**src/rtl/mcdt_pkg.sv**
```systemverilog
// Constants and types shared between the mcdt arbiter and its receive-side demux.
package mcdt_pkg;

  localparam int NUM_CHNL      = 3;
  localparam int DEFAULT_DW    = 32;
  localparam int DEFAULT_DEPTH = 32;

  typedef logic [1:0] chnl_id_t;

  localparam chnl_id_t ID_ILLEGAL = 2'd3;

endpackage

```
**src/rtl/rx_chnl_fifo.sv**
```systemverilog
// Single-clock per-channel FIFO: first-word-fall-through head register,
// valid/ready pop, free-slot margin and a one-cycle overflow pulse.
module rx_chnl_fifo
  import mcdt_pkg::*;
#(
  parameter int DW    = DEFAULT_DW,
  parameter int DEPTH = DEFAULT_DEPTH
) (
  input  logic                     clk_i,
  input  logic                     rst_i,
  input  logic                     wr_en_i,
  input  logic [DW-1:0]            wr_data_i,
  output logic [DW-1:0]            rd_data_o,
  output logic                     rd_valid_o,
  input  logic                     rd_ready_i,
  output logic [$clog2(DEPTH):0]   margin_o,
  output logic                     ovf_o
);

  localparam int AW = $clog2(DEPTH);
  localparam int MW = AW + 1;

  logic [DW-1:0] mem [DEPTH];
  logic [AW-1:0] rd_ptr_q, rd_ptr_d, wr_ptr_q, wr_ptr_d, rd_next;
  logic [MW-1:0] count_q, count_d, margin_q, margin_d;
  logic [DW-1:0] data_q, data_d;
  logic          pop, full, wr;

  // NOTE: every output of this block gets a default first, so no path can infer a latch.
  always_comb begin
    pop      = (count_q != '0) && rd_ready_i;
    full     = (count_q == MW'(DEPTH));
    wr       = wr_en_i && (!full || pop);
    ovf_o    = wr_en_i && full && !pop;
    rd_next  = rd_ptr_q + 1'b1;
    rd_ptr_d = pop ? rd_next : rd_ptr_q;
    wr_ptr_d = wr ? wr_ptr_q + 1'b1 : wr_ptr_q;
    count_d  = count_q;
    data_d   = data_q;
    if (wr && !pop) count_d = count_q + 1'b1;
    if (pop && !wr) count_d = count_q - 1'b1;
    // The head register must already hold the next word after the edge; a word
    // written this cycle bypasses storage when it becomes the new head.
    if (pop) begin
      if (count_q > MW'(1)) data_d = mem[rd_next];
      else if (wr)          data_d = wr_data_i;
    end else if (count_q == '0 && wr) begin
      data_d = wr_data_i;
    end
    margin_d = MW'(DEPTH) - count_d;
  end

  // NOTE: sequential state uses non-blocking assignments so all flops update together.
  always_ff @(posedge clk_i or posedge rst_i) begin
    if (rst_i) begin
      rd_ptr_q <= '0;
      wr_ptr_q <= '0;
      count_q  <= '0;
      margin_q <= MW'(DEPTH);
      data_q   <= '0;
    end else begin
      rd_ptr_q <= rd_ptr_d;
      wr_ptr_q <= wr_ptr_d;
      count_q  <= count_d;
      margin_q <= margin_d;
      data_q   <= data_d;
    end
  end

  // NOTE: storage is not reset; the pointers and count alone decide which words are live.
  always_ff @(posedge clk_i) begin
    if (wr) mem[wr_ptr_q] <= wr_data_i;
  end

  assign rd_data_o  = data_q;
  assign rd_valid_o = (count_q != '0);
  assign margin_o   = margin_q;

endmodule

```
**src/rtl/mcdt_rx_demux.sv**
```systemverilog
// Splits the merged mcdt stream back into three buffered per-channel streams
// and keeps sticky overflow and illegal-id flags.
module mcdt_rx_demux
  import mcdt_pkg::*;
#(
  parameter int DW    = DEFAULT_DW,
  parameter int DEPTH = DEFAULT_DEPTH
) (
  input  logic                   clk_i,
  input  logic                   rst_i,
  input  logic [DW-1:0]          mcdt_data_i,
  input  logic                   mcdt_val_i,
  input  chnl_id_t               mcdt_id_i,
  output logic [DW-1:0]          ch0_data_o,
  output logic [DW-1:0]          ch1_data_o,
  output logic [DW-1:0]          ch2_data_o,
  output logic                   ch0_valid_o,
  output logic                   ch1_valid_o,
  output logic                   ch2_valid_o,
  input  logic                   ch0_ready_i,
  input  logic                   ch1_ready_i,
  input  logic                   ch2_ready_i,
  output logic [$clog2(DEPTH):0] ch0_margin_o,
  output logic [$clog2(DEPTH):0] ch1_margin_o,
  output logic [$clog2(DEPTH):0] ch2_margin_o,
  output logic [NUM_CHNL-1:0]    ovf_o,
  output logic                   id_err_o
);

  localparam int MW = $clog2(DEPTH) + 1;

  logic [NUM_CHNL-1:0] wr_en, ready, valid, ovf_pulse;
  logic [DW-1:0]       data   [NUM_CHNL];
  logic [MW-1:0]       margin [NUM_CHNL];
  logic [NUM_CHNL-1:0] ovf_q, ovf_d;
  logic                id_err_q, id_err_d;

  assign ready = {ch2_ready_i, ch1_ready_i, ch0_ready_i};

  always_comb begin
    for (int n = 0; n < NUM_CHNL; n++) begin
      wr_en[n] = mcdt_val_i && (mcdt_id_i == chnl_id_t'(n));
    end
    ovf_d    = ovf_q | ovf_pulse;
    id_err_d = id_err_q || (mcdt_val_i && mcdt_id_i == ID_ILLEGAL);
  end

  for (genvar g = 0; g < NUM_CHNL; g++) begin : g_chnl
    rx_chnl_fifo #(.DW(DW), .DEPTH(DEPTH)) u_fifo (
      .clk_i      (clk_i),
      .rst_i      (rst_i),
      .wr_en_i    (wr_en[g]),
      .wr_data_i  (mcdt_data_i),
      .rd_data_o  (data[g]),
      .rd_valid_o (valid[g]),
      .rd_ready_i (ready[g]),
      .margin_o   (margin[g]),
      .ovf_o      (ovf_pulse[g])
    );
  end

  always_ff @(posedge clk_i or posedge rst_i) begin
    if (rst_i) begin
      ovf_q    <= '0;
      id_err_q <= 1'b0;
    end else begin
      ovf_q    <= ovf_d;
      id_err_q <= id_err_d;
    end
  end

  assign ch0_data_o   = data[0];
  assign ch1_data_o   = data[1];
  assign ch2_data_o   = data[2];
  assign ch0_valid_o  = valid[0];
  assign ch1_valid_o  = valid[1];
  assign ch2_valid_o  = valid[2];
  assign ch0_margin_o = margin[0];
  assign ch1_margin_o = margin[1];
  assign ch2_margin_o = margin[2];
  assign ovf_o        = ovf_q;
  assign id_err_o     = id_err_q;

endmodule
```
**config.mk**
```make
export PLATFORM = ihp-sg13g2
export DESIGN_NAME = mcdt_rx_demux
export DESIGN_NICKNAME = d
export VERILOG_FILES = /design/src/rtl/mcdt_pkg.sv /design/src/rtl/rx_chnl_fifo.sv /design/src/rtl/mcdt_rx_demux.sv
export SDC_FILE = /design/constraint.sdc
export NUM_CORES = 2
export LEC_CHECK = 0
export BUFFER_PORTS_ARGS = -buffer_cell sg13g2_buf_2
export CORE_MARGIN = 25
export CORE_UTILIZATION = 45
export CTS_CLUSTER_DIAMETER = 200
export DETAILED_ROUTE_END_ITERATION = 8
export PLACE_DENSITY = 0.67
export SLEW_MARGIN = 0
export SYNTH_ARGS = -nofsm -noshare
export SYNTH_HDL_FRONTEND = slang
export SYNTH_SLANG_ARGS = --single-unit
export TNS_END_PERCENT = 30
```
**constraint.sdc**
```tcl
create_clock -name clk_i -period 6.5 [get_ports clk_i]
set_input_delay 1.3 -clock clk_i [delete_from_list [all_inputs] [get_ports clk_i]]
set_output_delay 1.3 -clock clk_i [all_outputs]
set_load 0.02 [all_outputs]
```
**ihp-sg13g2_excerpts/config.mk**
```make
# Excerpt of ihp-sg13g2/config.mk
# The design's config.mk overrides what is set with ?=.
export DONT_USE_CELLS += \
sg13g2_lgcp_1 \
sg13g2_sighold \
sg13g2_slgcp_1 \
sg13g2_dfrbp_2
export CORE_MARGIN ?= 17.5
export PLACE_DENSITY ?= 0.65
export MIN_ROUTING_LAYER    ?= Metal2
export MAX_ROUTING_LAYER    ?= Metal5
```
**ihp-sg13g2_excerpts/tech.lef**
```lef
# Excerpt of ihp-sg13g2/lef/sg13g2_tech.lef
LAYER Metal2
  TYPE ROUTING ;
  DIRECTION VERTICAL ;
  PITCH 0.48 ;
  WIDTH 0.20 ;
END Metal2
LAYER Metal3
  TYPE ROUTING ;
  DIRECTION HORIZONTAL ;
  PITCH 0.42 ;
  WIDTH 0.20 ;
END Metal3
LAYER Metal4
  TYPE ROUTING ;
  DIRECTION VERTICAL ;
  PITCH 0.48 ;
  WIDTH 0.20 ;
END Metal4
LAYER Metal5
  TYPE ROUTING ;
  DIRECTION HORIZONTAL ;
  PITCH 0.42 ;
  WIDTH 0.20 ;
END Metal5
# Excerpt of ihp-sg13g2/lef/sg13g2_stdcell.lef
SITE CoreSite
  CLASS CORE ;
  SIZE 0.48 BY 3.78 ;
END CoreSite
```
**ihp-sg13g2_excerpts/setRC.tcl**
```tcl
# Excerpt of ihp-sg13g2/setRC.tcl
# kohm/um and pF/um, for estimates until the routed wires are extracted.
set_layer_rc -layer Metal2 -resistance 2.53519E-03 -capacitance 1.69121E-04
set_layer_rc -layer Metal3 -resistance 1.54329E-03 -capacitance 1.82832E-04
set_layer_rc -layer Metal4 -resistance 6.31424E-04 -capacitance 1.66454E-04
set_layer_rc -layer Metal5 -resistance 6.84051E-04 -capacitance 8.57431E-05
set_wire_rc -signal -resistance 2.07259E-03 -capacitance 1.73072E-04
set_wire_rc -clock -resistance 2.48603E-03 -capacitance 1.44812E-04
```
**ihp-sg13g2_excerpts/cells.lib**
```liberty
/* Excerpt of the cell library that the flow read, with its values unchanged. It holds, for a
   selection of cell families, the type with the most total area after synthesis. Some cells of the
   worst setup path after layout are included. Delay tables are given for some arcs of that path.
   Other cells, attributes and tables are omitted. */
/* ihp-sg13g2/lib/sg13g2_stdcell_typ_1p20V_25C.lib */
library (sg13g2_stdcell_typ_1p20V_25C) {
  delay_model : table_lookup;
  capacitive_load_unit (1,pf);
  leakage_power_unit : "1pW";
  time_unit : "1ns";
  voltage_unit : "1V";
  nom_temperature : 25;
  nom_voltage : 1.2;
  operating_conditions (sg13g2_stdcell_typ_1p20V_25C) {
    process : 1;
    temperature : 25;
    voltage : 1.2;
  }
  lu_table_template (TIMING_DELAY_7x7ds1) {
    variable_1 : input_net_transition;
    variable_2 : total_output_net_capacitance;
  }
  cell (sg13g2_buf_1) {
    area : 7.2576;
    pin (X) {
      direction : "output";
      function : "A";
      timing () {
        related_pin : "A";
        timing_sense : positive_unate;
        timing_type : combinational;
        cell_rise (TIMING_DELAY_7x7ds1) {
          index_1 ("0.0186, 0.0966, 0.174, 0.3294, 0.6408, 1.263, 2.5074");
          index_2 ("0.001, 0.0234, 0.039, 0.0648, 0.108, 0.18, 0.3");
          values ( \
            "0.0497009, 0.115315, 0.158891, 0.230819, 0.350969, 0.551218, 0.884669", \
            "0.0829743, 0.149228, 0.192875, 0.26469, 0.385024, 0.585176, 0.91895", \
            "0.103788, 0.170779, 0.214343, 0.286279, 0.406452, 0.606907, 0.940268", \
            "0.132908, 0.202704, 0.246186, 0.317797, 0.437829, 0.63809, 0.971759", \
            "0.172056, 0.249008, 0.292117, 0.363637, 0.483223, 0.683356, 1.01661", \
            "0.224761, 0.315172, 0.358203, 0.429152, 0.5489, 0.747993, 1.08054", \
            "0.295565, 0.406667, 0.45348, 0.525325, 0.64542, 0.845755, 1.1786" \
          );
        }
      }
    }
    pin (A) {
      direction : "input";
      capacitance : 0.00226339;
      rise_capacitance : 0.00229273;
      fall_capacitance : 0.00223405;
    }
  }
  cell (sg13g2_buf_8) {
    area : 23.5872;
    cell_leakage_power : 692.69;
    pin (X) {
      direction : "output";
      function : "A";
    }
    pin (A) {
      direction : "input";
      capacitance : 0.00856578;
      rise_capacitance : 0.00870885;
      fall_capacitance : 0.00842272;
    }
  }
  cell (sg13g2_dfrbpq_1) {
    area : 48.9888;
    cell_leakage_power : 510.516;
    pin (Q) {
      direction : "output";
      function : "IQ";
      timing () {
        related_pin : "CLK";
        timing_sense : non_unate;
        timing_type : rising_edge;
        cell_rise (TIMING_DELAY_7x7ds1) {
          index_1 ("0.0186, 0.0966, 0.174, 0.3294, 0.6408, 1.263, 2.5074");
          index_2 ("0.001, 0.0234, 0.039, 0.0648, 0.108, 0.18, 0.3");
          values ( \
            "0.156312, 0.221556, 0.264872, 0.336742, 0.456284, 0.655461, 0.98727", \
            "0.193883, 0.259702, 0.303134, 0.374646, 0.494267, 0.693571, 1.02603", \
            "0.219552, 0.28525, 0.328671, 0.400172, 0.519756, 0.718981, 1.05283", \
            "0.258003, 0.323679, 0.367198, 0.438686, 0.558207, 0.75734, 1.0894", \
            "0.313349, 0.378983, 0.422406, 0.494019, 0.613563, 0.812697, 1.14462", \
            "0.389671, 0.455303, 0.498808, 0.570266, 0.689911, 0.889149, 1.22102", \
            "0.492522, 0.55849, 0.601935, 0.673454, 0.793027, 0.992345, 1.32417" \
          );
        }
      }
    }
    pin (CLK) {
      direction : "input";
      capacitance : 0.00276968;
      rise_capacitance : 0.00296935;
      fall_capacitance : 0.00253673;
    }
    pin (D) {
      direction : "input";
      capacitance : 0.00141962;
      rise_capacitance : 0.00140953;
      fall_capacitance : 0.00142972;
    }
    pin (RESET_B) {
      direction : "input";
      capacitance : 0.00508666;
      rise_capacitance : 0.00509659;
      fall_capacitance : 0.00507838;
    }
    ff (IQ,IQN) {
      clear : "RESET_B'";
      clocked_on : "CLK";
      next_state : "D";
    }
  }
  cell (sg13g2_mux2_1) {
    area : 18.144;
    cell_leakage_power : 246.339;
    pin (X) {
      direction : "output";
      function : "(!S*A0)+(S*A1)";
      timing () {
        related_pin : "A1";
        timing_sense : positive_unate;
        timing_type : combinational;
        cell_fall (TIMING_DELAY_7x7ds1) {
          index_1 ("0.0186, 0.0966, 0.174, 0.3294, 0.6408, 1.263, 2.5074");
          index_2 ("0.001, 0.0234, 0.039, 0.0648, 0.108, 0.18, 0.3");
          values ( \
            "0.0969935, 0.171768, 0.209285, 0.267736, 0.364094, 0.52397, 0.790293", \
            "0.128675, 0.204437, 0.242149, 0.300674, 0.397011, 0.557194, 0.823168", \
            "0.152699, 0.230586, 0.268573, 0.327502, 0.423945, 0.58401, 0.850178", \
            "0.188545, 0.271794, 0.310339, 0.370033, 0.467021, 0.627078, 0.893433", \
            "0.239042, 0.332715, 0.372456, 0.432614, 0.529993, 0.690466, 0.957403", \
            "0.306832, 0.41617, 0.459313, 0.521213, 0.618894, 0.779639, 1.04617", \
            "0.400154, 0.532625, 0.581955, 0.649399, 0.748703, 0.910653, 1.17651" \
          );
        }
      }
    }
    pin (A0) {
      direction : "input";
      capacitance : 0.00278055;
      rise_capacitance : 0.00282301;
      fall_capacitance : 0.00273808;
    }
    pin (A1) {
      direction : "input";
      capacitance : 0.00288461;
      rise_capacitance : 0.0029269;
      fall_capacitance : 0.00284232;
    }
    pin (S) {
      direction : "input";
      capacitance : 0.00505031;
      rise_capacitance : 0.00509659;
      fall_capacitance : 0.00500403;
    }
  }
}
```
== Word level (Yosys, flattened, before mapping) ==
Memory sizes are Yosys's and may differ from the RTL's.
Cells that the tools add are included.

* Output and inout bits: 121
* Register bits after elaboration: 166
* Bits in latches: 0
* Memories kept: 3
* Memory bits (read-only): 0
* RAM bits: 3072
* Word-level logic and storage cells: 123
* Input port bits: 40

{| class="wikitable"
|+ Memory list
! memory !! words !! bits a word !! read ports !! clocked after memory_dff !! write ports !! line !! RTL
|-
| g_chnl[0].u_fifo.mem || 32 || 32 || 1 || 0 || 1 || rx_chnl_fifo.sv:23 || <nowiki>logic [DW-1:0] mem [DEPTH];</nowiki>
|-
| g_chnl[1].u_fifo.mem || 32 || 32 || 1 || 0 || 1 || rx_chnl_fifo.sv:23 ||
|-
| g_chnl[2].u_fifo.mem || 32 || 32 || 1 || 0 || 1 || rx_chnl_fifo.sv:23 ||
|}

* Equality and inequality tests: 9
* $lt $le $gt $ge: 3
* Div/mod/pow operators: 0
* Shift-type cells: 0
* Bitwise logic cells: 1
* Mux-type cells: 24
* $mul: 0
* $add $sub $neg: 15
* Reductions and logical operators: 51

{| class="wikitable"
|+ Operators by type and width
! operator !! number
|-
| $mux 32 || 12
|-
| $mux 6 || 6
|-
| $add 5x1->5 const B || 6
|-
| $logic_and 1x1->1 || 25
|-
| $add 6x1->6 const B || 3
|-
| $eq 6x6->1 const B || 3
|-
| $gt 6x1->1 const B || 3
|-
| $logic_not 6->1 || 3
|-
| $reduce_bool 6->1 || 3
|-
| $sub 6x1->6 const B || 3
|-
| $sub 6x6->6 const A || 3
|-
| $logic_not 1->1 || 9
|-
| $ne 3x3->1 const B || 3
|-
| $mux 1 || 6
|-
| $reduce_and 2->1 || 3
|-
| $reduce_bool 2->1 || 3
|-
| $eq 2x2->1 const B || 2
|-
| $logic_or 1x1->1 || 4
|-
| $or 3x3->3 || 1
|-
| $eq 2x1->1 const B || 1
|-
| $logic_not 2->1 || 1
|}

== Longest topological paths before layout ==
* Depth after elaboration: 8
* Mapped depth: 13
* Mapped depth without buffers: 6

== Cells and area by module ==
Synthesis repeated with hierarchy kept, for this count alone.

* Cell total of the unflattened synthesis: 12098
* Area, all modules: 286306.6 um^2

{| class="wikitable"
|+ By module, submodules not included
! module !! cells each !! area each (um^2) !! sequential area each (um^2) !! instances
|-
| rx_chnl_fifo at g_chnl[0].u_fifo ... || 4028 || 94736.0 || 52760.9 || 2
|-
| rx_chnl_fifo at g_chnl[2].u_fifo || 4027 || 96524.4 || 52760.9 || 1
|-
| mcdt_rx_demux || 15 || 310.3 || 196.0 || 1
|}

== Worst setup path before layout ==
No wires, ideal clock.

* Path type: input -> register
* From: input mcdt_id_i[0]
* To: memory g_chnl[0].u_fifo.mem[31][10] (netlist bit)
* Stages on the path: 13
* Arrival: 2481 ps
* Buffers on the path: 7
* Required time: 6382 ps
* Setup slack: 3901 ps
* Library setup time: 118 ps
* Cells stage by stage: buf_8 -> nand2b_1 -> buf_4 -> nor2_2 -> buf_8 -> nand4_1 -> buf_8 -> nor2_2 -> buf_8 -> nand3_1 -> buf_8 -> buf_8 -> mux2_1

* Longest elaborated chain between the ends: 5

{| class="wikitable"
|+ RTL lines
! item !! line !! RTL
|-
| from (decl) || mcdt_rx_demux.sv:13 || <nowiki>input chnl_id_t mcdt_id_i,</nowiki>
|-
| $logic_not 2->1 || mcdt_rx_demux.sv:42 || <nowiki>wr_en[n] = mcdt_val_i && (mcdt_id_i == chnl_id_t'(n));</nowiki>
|-
| $logic_and 1x1->1 || mcdt_rx_demux.sv:42 ||
|-
| $logic_and 1x1->1 || rx_chnl_fifo.sv:33 || <nowiki>wr = wr_en_i && (!full || pop);</nowiki>
|-
| $mux 1 || rx_chnl_fifo.sv:72 || <nowiki>if (wr) mem[wr_ptr_q] <= wr_data_i;</nowiki>
|-
| $mux 1 (not written as such) || rx_chnl_fifo.sv:72 ||
|-
| to (decl) || rx_chnl_fifo.sv:23 ||
|}

No other way between the ends.

== Worst setup path in the final report ==
* From: register g_chnl[1].u_fifo.rd_ptr_q[1]
* To: register g_chnl[1].u_fifo.data_q[16]

* Longest elaborated chain between the ends: 4

{| class="wikitable"
|+ RTL lines
! item !! line !! RTL
|-
| from (decl) || rx_chnl_fifo.sv:24 || <nowiki>logic [AW-1:0] rd_ptr_q, rd_ptr_d, wr_ptr_q, wr_ptr_d, rd_next;</nowiki>
|-
| from (signal assigned) || rx_chnl_fifo.sv:62 || <nowiki>rd_ptr_q <= rd_ptr_d;</nowiki>
|-
| $add 5x1->5 || rx_chnl_fifo.sv:35 || <nowiki>rd_next = rd_ptr_q + 1'b1;</nowiki>
|-
| $mem_v2 32x32 || - ||
|-
| $mux 32 || rx_chnl_fifo.sv:45 || <nowiki>if (count_q > MW'(1)) data_d = mem[rd_next];</nowiki>
|-
| $mux 32 || rx_chnl_fifo.sv:44 || <nowiki>if (pop) begin</nowiki>
|-
| to (signal assigned) || rx_chnl_fifo.sv:66 || <nowiki>data_q <= data_d;</nowiki>
|-
| to (decl) || rx_chnl_fifo.sv:26 || <nowiki>logic [DW-1:0] data_q, data_d;</nowiki>
|}

No other way between the ends.
A chain may end at the register's enable or synchronous reset.

== The excerpt's cells in the synthesized netlist ==
{| class="wikitable"
|+ Cells by type
! cell !! number !! area of all instances (um^2)
|-
| dfrbpq_1 || 3235 || 158478.8
|-
| mux2_1 || 3309 || 60038.5
|-
| buf_8 || 315 || 7430.0
|-
| buf_1 || 455 || 3302.2
|-
| types not in the excerpt (36) || 1985 || 46355.3
|-
| all cells || 9299 || 275604.8
|}

== Cell delays on the worst setup path of the routed design ==
Loads are pin plus wire capacitance. Wire resistance can move a delay away from a plain table lookup.

* Path type: register -> register
* Launch clock arrival: 0.5100 ns

{| class="wikitable"
|+ Arc by arc
! cell !! pins !! transitions !! wire delay to the input (ns) !! input transition (ns) !! output load (pF) !! arc delay (ns)
|-
| dfrbpq_1 || CLK -> Q || rise -> rise || 0.0000 || 0.0242 || 0.0251 || 0.2288
|-
| buf_1 || A -> X || rise -> rise || 0.0002 || 0.1079 || 0.0496 || 0.2253
|-
| buf_1 || A -> X || rise -> rise || 0.0003 || 0.2068 || 0.0601 || 0.2787
|-
| buf_1 || A -> X || rise -> rise || 0.0011 || 0.2490 || 0.0751 || 0.3286
|-
| buf_1 || A -> X || rise -> rise || 0.0011 || 0.3093 || 0.0361 || 0.2337
|-
| buf_1 || A -> X || rise -> rise || 0.0005 || 0.1535 || 0.0782 || 0.3158
|-
| buf_1 || A -> X || rise -> rise || 0.0040 || 0.3218 || 0.0676 || 0.3233
|-
| buf_1 || A -> X || rise -> rise || 0.0015 || 0.2793 || 0.0711 || 0.3244
|-
| buf_1 || A -> X || rise -> rise || 0.0013 || 0.2934 || 0.0853 || 0.3656
|-
| buf_1 || A -> X || rise -> rise || 0.0038 || 0.3506 || 0.0745 || 0.3474
|-
| mux4_1 || S0 -> X || rise -> fall || 0.0004 || 0.3070 || 0.0109 || 0.3271
|-
| mux4_1 || A2 -> X || fall -> fall || 0.0002 || 0.0659 || 0.0156 || 0.2418
|-
| mux2_1 || A1 -> X || fall -> fall || 0.0004 || 0.0827 || 0.0074 || 0.1444
|-
| mux2_1 || A0 -> X || fall -> fall || 0.0001 || 0.0470 || 0.0028 || 0.1146
|}

* Arrival: 4.3244 ns
* Required time: 6.8894 ns
* Setup slack: 2.5650 ns

==> flow_summary.ini <==
[grt]
wire_length_of_the_first_global_routing_pass_um = 812800
initial_antenna_violation_count = 14
globalRouteOverflowTotal = 0
grt_pass1_vias = 93150
grt_use_total_pct = 10.15
largest_net_degree_at_the_start_of_global_routing = 17

[synthesis]
post-synth-top-count-cell = mux2_1
synthesis.area_per_instance_um2 = 29.64
yosys-top-cells-count = mux2_1, dfrbpq_1, mux4_1
synth_largest_area_cell = dfrbpq_1
yosys_warns = 1
share_of_synthesized_area_occupied_by_flip_flops_and_latches_pct = 57.50
postSynthRegisterBits = 3235
top_area_cells_in_the_synthesized_netlist = dfrbpq_1, mux2_1, mux4_1
mappedNetlistArea_um2 = 275600
synth-main-ff-cell = dfrbpq_1
synth_top_cell_area_share_pct = 57.50
postSynthCellCount = 9299
yosys.cell_types.count = 40

[detailed_routing]
num_vias = 83671
firstDrtPassIters = 5
wirelength_um = 564800
drc = 0
drtIter0Drc = 3812
viasPerCell = 6.304
wire_per_inst_um = 42.55
antenna_left = 0

[floorplanning]
tap_cells = 0
boundaryPins = 161
die-width_um = 832.6
floorplan.die.height_um = 832.6
floorplan.rows = 206
floorplan.die_area_um2 = 693200
starting_density_pct = 45.27
core_area_um2 = 608900

[power]
power-per-cell-area_nw_per_um2 = 208.7
irDropWorstVdd_uv = 5209
power.static_leakage_nw = 20500

[setup_path]
critical_path_cell_with_the_highest_stage_delay = buf_1
reg_to_reg_start = g_chnl[1].u_fifo.rd_ptr_q[1]
crit_path_max_incr_delay_ns = 0.37
worstReg2RegEnd = g_chnl[1].u_fifo.rd_data_o[16]
required_ns = 6.89
worst_path_most_repeated_cell = buf_1
timing.critical_path.max_delay_family = buffers and inverters
regToRegSetupSlack_ns = 2.57
setup.worst_path.class = reg -> reg
crit_path_end_kind = register
crit_chain = buf_1 -> buf_1 -> buf_1 -> buf_1 -> buf_1 -> buf_1 -> buf_1 -> buf_1 -> buf_1 -> mux4_1 -> mux4_1 -> mux2_1 -> mux2_1
timing.critical_path.arrival_ns = 4.32
cp.buffers_inverters = 9
number_of_cell_instances_on_the_worst_register_to_register_path = 13
maximum_fanout_encountered_on_the_critical_timing_path = 8
worst_setup_path_start_kind = register

[cts]
cts_num_sinks = 3235
worstSkewPairLatency_ns = 0.51
cts_max_level = 6
cts-buffers-inserted = 475
post_cts_resized = 0
cts-root-to-sink-buffers = 4
clockRootBuffer = buf_16
worst_setup_hold_path_clk_slew_ns = 0.03
clock_tree_from_tritoncts = done
cts_hold_repair.buffers = 0
post-cts-setup-buffer-count = 0

[layout]
fraction_of_layout_instances_using_a_drive_strength_above_1_pct = 5.541
design.final.nets = 13261
areaGrowthSynthToFinish_pct = 15.30
non_filler_cells_in_the_finished_layout = 13273
post-route-cell-area_um2 = 317800

[place]
routabilityCongestion = 0.4792
post-dp-hpwl_um = 423700
numPortBuffers = 160
placed_cell_area_um2 = 294200
placed_cells_incl_taps = 12744

[timing]
max_fanout_violation_count = 7
report.final.slew_viol_count = 0
fraction_of_the_cycle_the_final_worst_path_needs_pct = 60.54
setup_viol = 0
worst-slew-pin-transition_ns = 1.305
maxSlewHeadroom_pct = 47.96
timing.fmax_mhz = 254.1
finalClockSkew_ns = 0.02546
fin_crit_ns = 3.935
endpoints_failing_hold = 0
finalSetupTns_ns = 0
unrepaired_setup_endpoints_after_global_routing = no

[min_path]
worstHoldPathCells = 1
worst_hold_path.endpoint = g_chnl[0].u_fifo.rd_ptr_q[4]
worstHoldStart = g_chnl[0].u_fifo.rd_ptr_q[4]
timing.hold.worst.class = reg -> reg

[run_status]
failed_checks = fanout limit
status = finished with violations

[run]
max-cap-violations = 0
==> layout make-up <==
type,instances,area [µm²]
fill,30379,291100
sequential,3235,158500
multi-input combinational,4911,102100
clock buffer,520,23570
tie,3072,22300
timing repair buffer,1493,11150
inverter,33,183.3
antenna,9,48.99
==> cells by family after synthesis <==
group | Yosys count | synth area share, %
flip-flops | 3235 | 57.50
XOR/XNOR | 61 | 0.3213
AND/OR/NAND/NOR | 417 | 1.371
buffers and inverters | 1152 | 5.467
AO/OA/AOI/OAI | 195 | 0.7081
multiplexers | 4238 | 34.63
other | 1 | 0.002633
==> flip-flops by register name (all words and copies together), names as in the netlist <==
signal,count
g_chnl.u_fifo.mem,3072
g_chnl.u_fifo.rd_data_o,96
g_chnl.u_fifo.count_q,18
g_chnl.u_fifo.margin_o,15
g_chnl.u_fifo.rd_ptr_q,15
g_chnl.u_fifo.wr_ptr_q,15
ovf_o,3
id_err_o,1
==> cell usage in the layout, fill, tap and decap left out, drive strengths merged, types with 9 or more instances in the layout <==
cell and instances:
nand4 13, buf 2013, tiehi 3072, antennanp 9, nor2b 59, xor2 18, a21oi 65, nand2 124
nor2 66, nand2b 28, inv 33, nor3 38, a22oi 21, a221oi 18, nor4 9, mux4 929
dfrbpq 3235, mux2 3309, a21o 13, o21ai 78, nand3 32, xnor2 43, and2 24
==> report_power, final <==
part / total [mW] / switching (mW) / internal, mW
clock: 17.6 / 6.05 / 11.6
sequential: 32.8 / 1.28 / 31.5
combinational: 15.9 / 6.05 / 9.87
==> routing by layer <==
metal / wire length [µm] / part of all wire, % / GRT usage [%] / vias to the layer above
Metal2: 291900 / 52 / 23.48 / 40073
Metal1: - / - / - / 42705
Metal3: 264400 / 47 / 17.42 / 886
Metal4: 8534 / 1.5 / 0.2216 / 7
Metal5: 34 / 0.0060 / 0 / -
==> through the flow <==
step	power [mW]	setup slack, ns	hold slack [ns]	utilization, %
finish	66.32	2.565	0.2851	52.19
floorplan	45.44	2.219	0.2659	-
detailed placement	48.89	2.213	0.2803	48.31
global placement	48.65	2.237	0.2784	48.31
global route	68.10	2.310	0.2996	52.19
CTS	66.41	2.549	0.2876	52.18
==> worst register-to-register path, stage delays in order (launching register included) <==
cell      delay (ns)
dfrbpq_1        0.23
buf_1           0.23
buf_1           0.28
buf_1           0.33
buf_1           0.23
buf_1           0.32
buf_1           0.33
buf_1           0.33
buf_1           0.37
buf_1           0.35
mux4_1          0.33
mux4_1          0.24
mux2_1          0.14
mux2_1          0.11
==> how the worst max path moves through the flow <==
stage | start | endpoint | slack [ns] | cells past startpoint
after floorplan | rst_i | g_chnl[0].u_fifo.count_q[0] | 2.22 | 1
after global placement | mcdt_val_i | g_chnl[0].u_fifo.mem[28][14] | 2.24 | 8
after detailed placement | mcdt_val_i | g_chnl[0].u_fifo.mem[28][8] | 2.21 | 8
after CTS | g_chnl[1].u_fifo.rd_ptr_q[1] | g_chnl[1].u_fifo.rd_data_o[16] | 2.55 | 13
after global routing | g_chnl[1].u_fifo.rd_ptr_q[1] | g_chnl[1].u_fifo.rd_data_o[16] | 2.31 | 13
final | g_chnl[1].u_fifo.rd_ptr_q[1] | g_chnl[1].u_fifo.rd_data_o[16] | 2.57 | 13
Note: power is estimated with default switching activity, not from simulation.
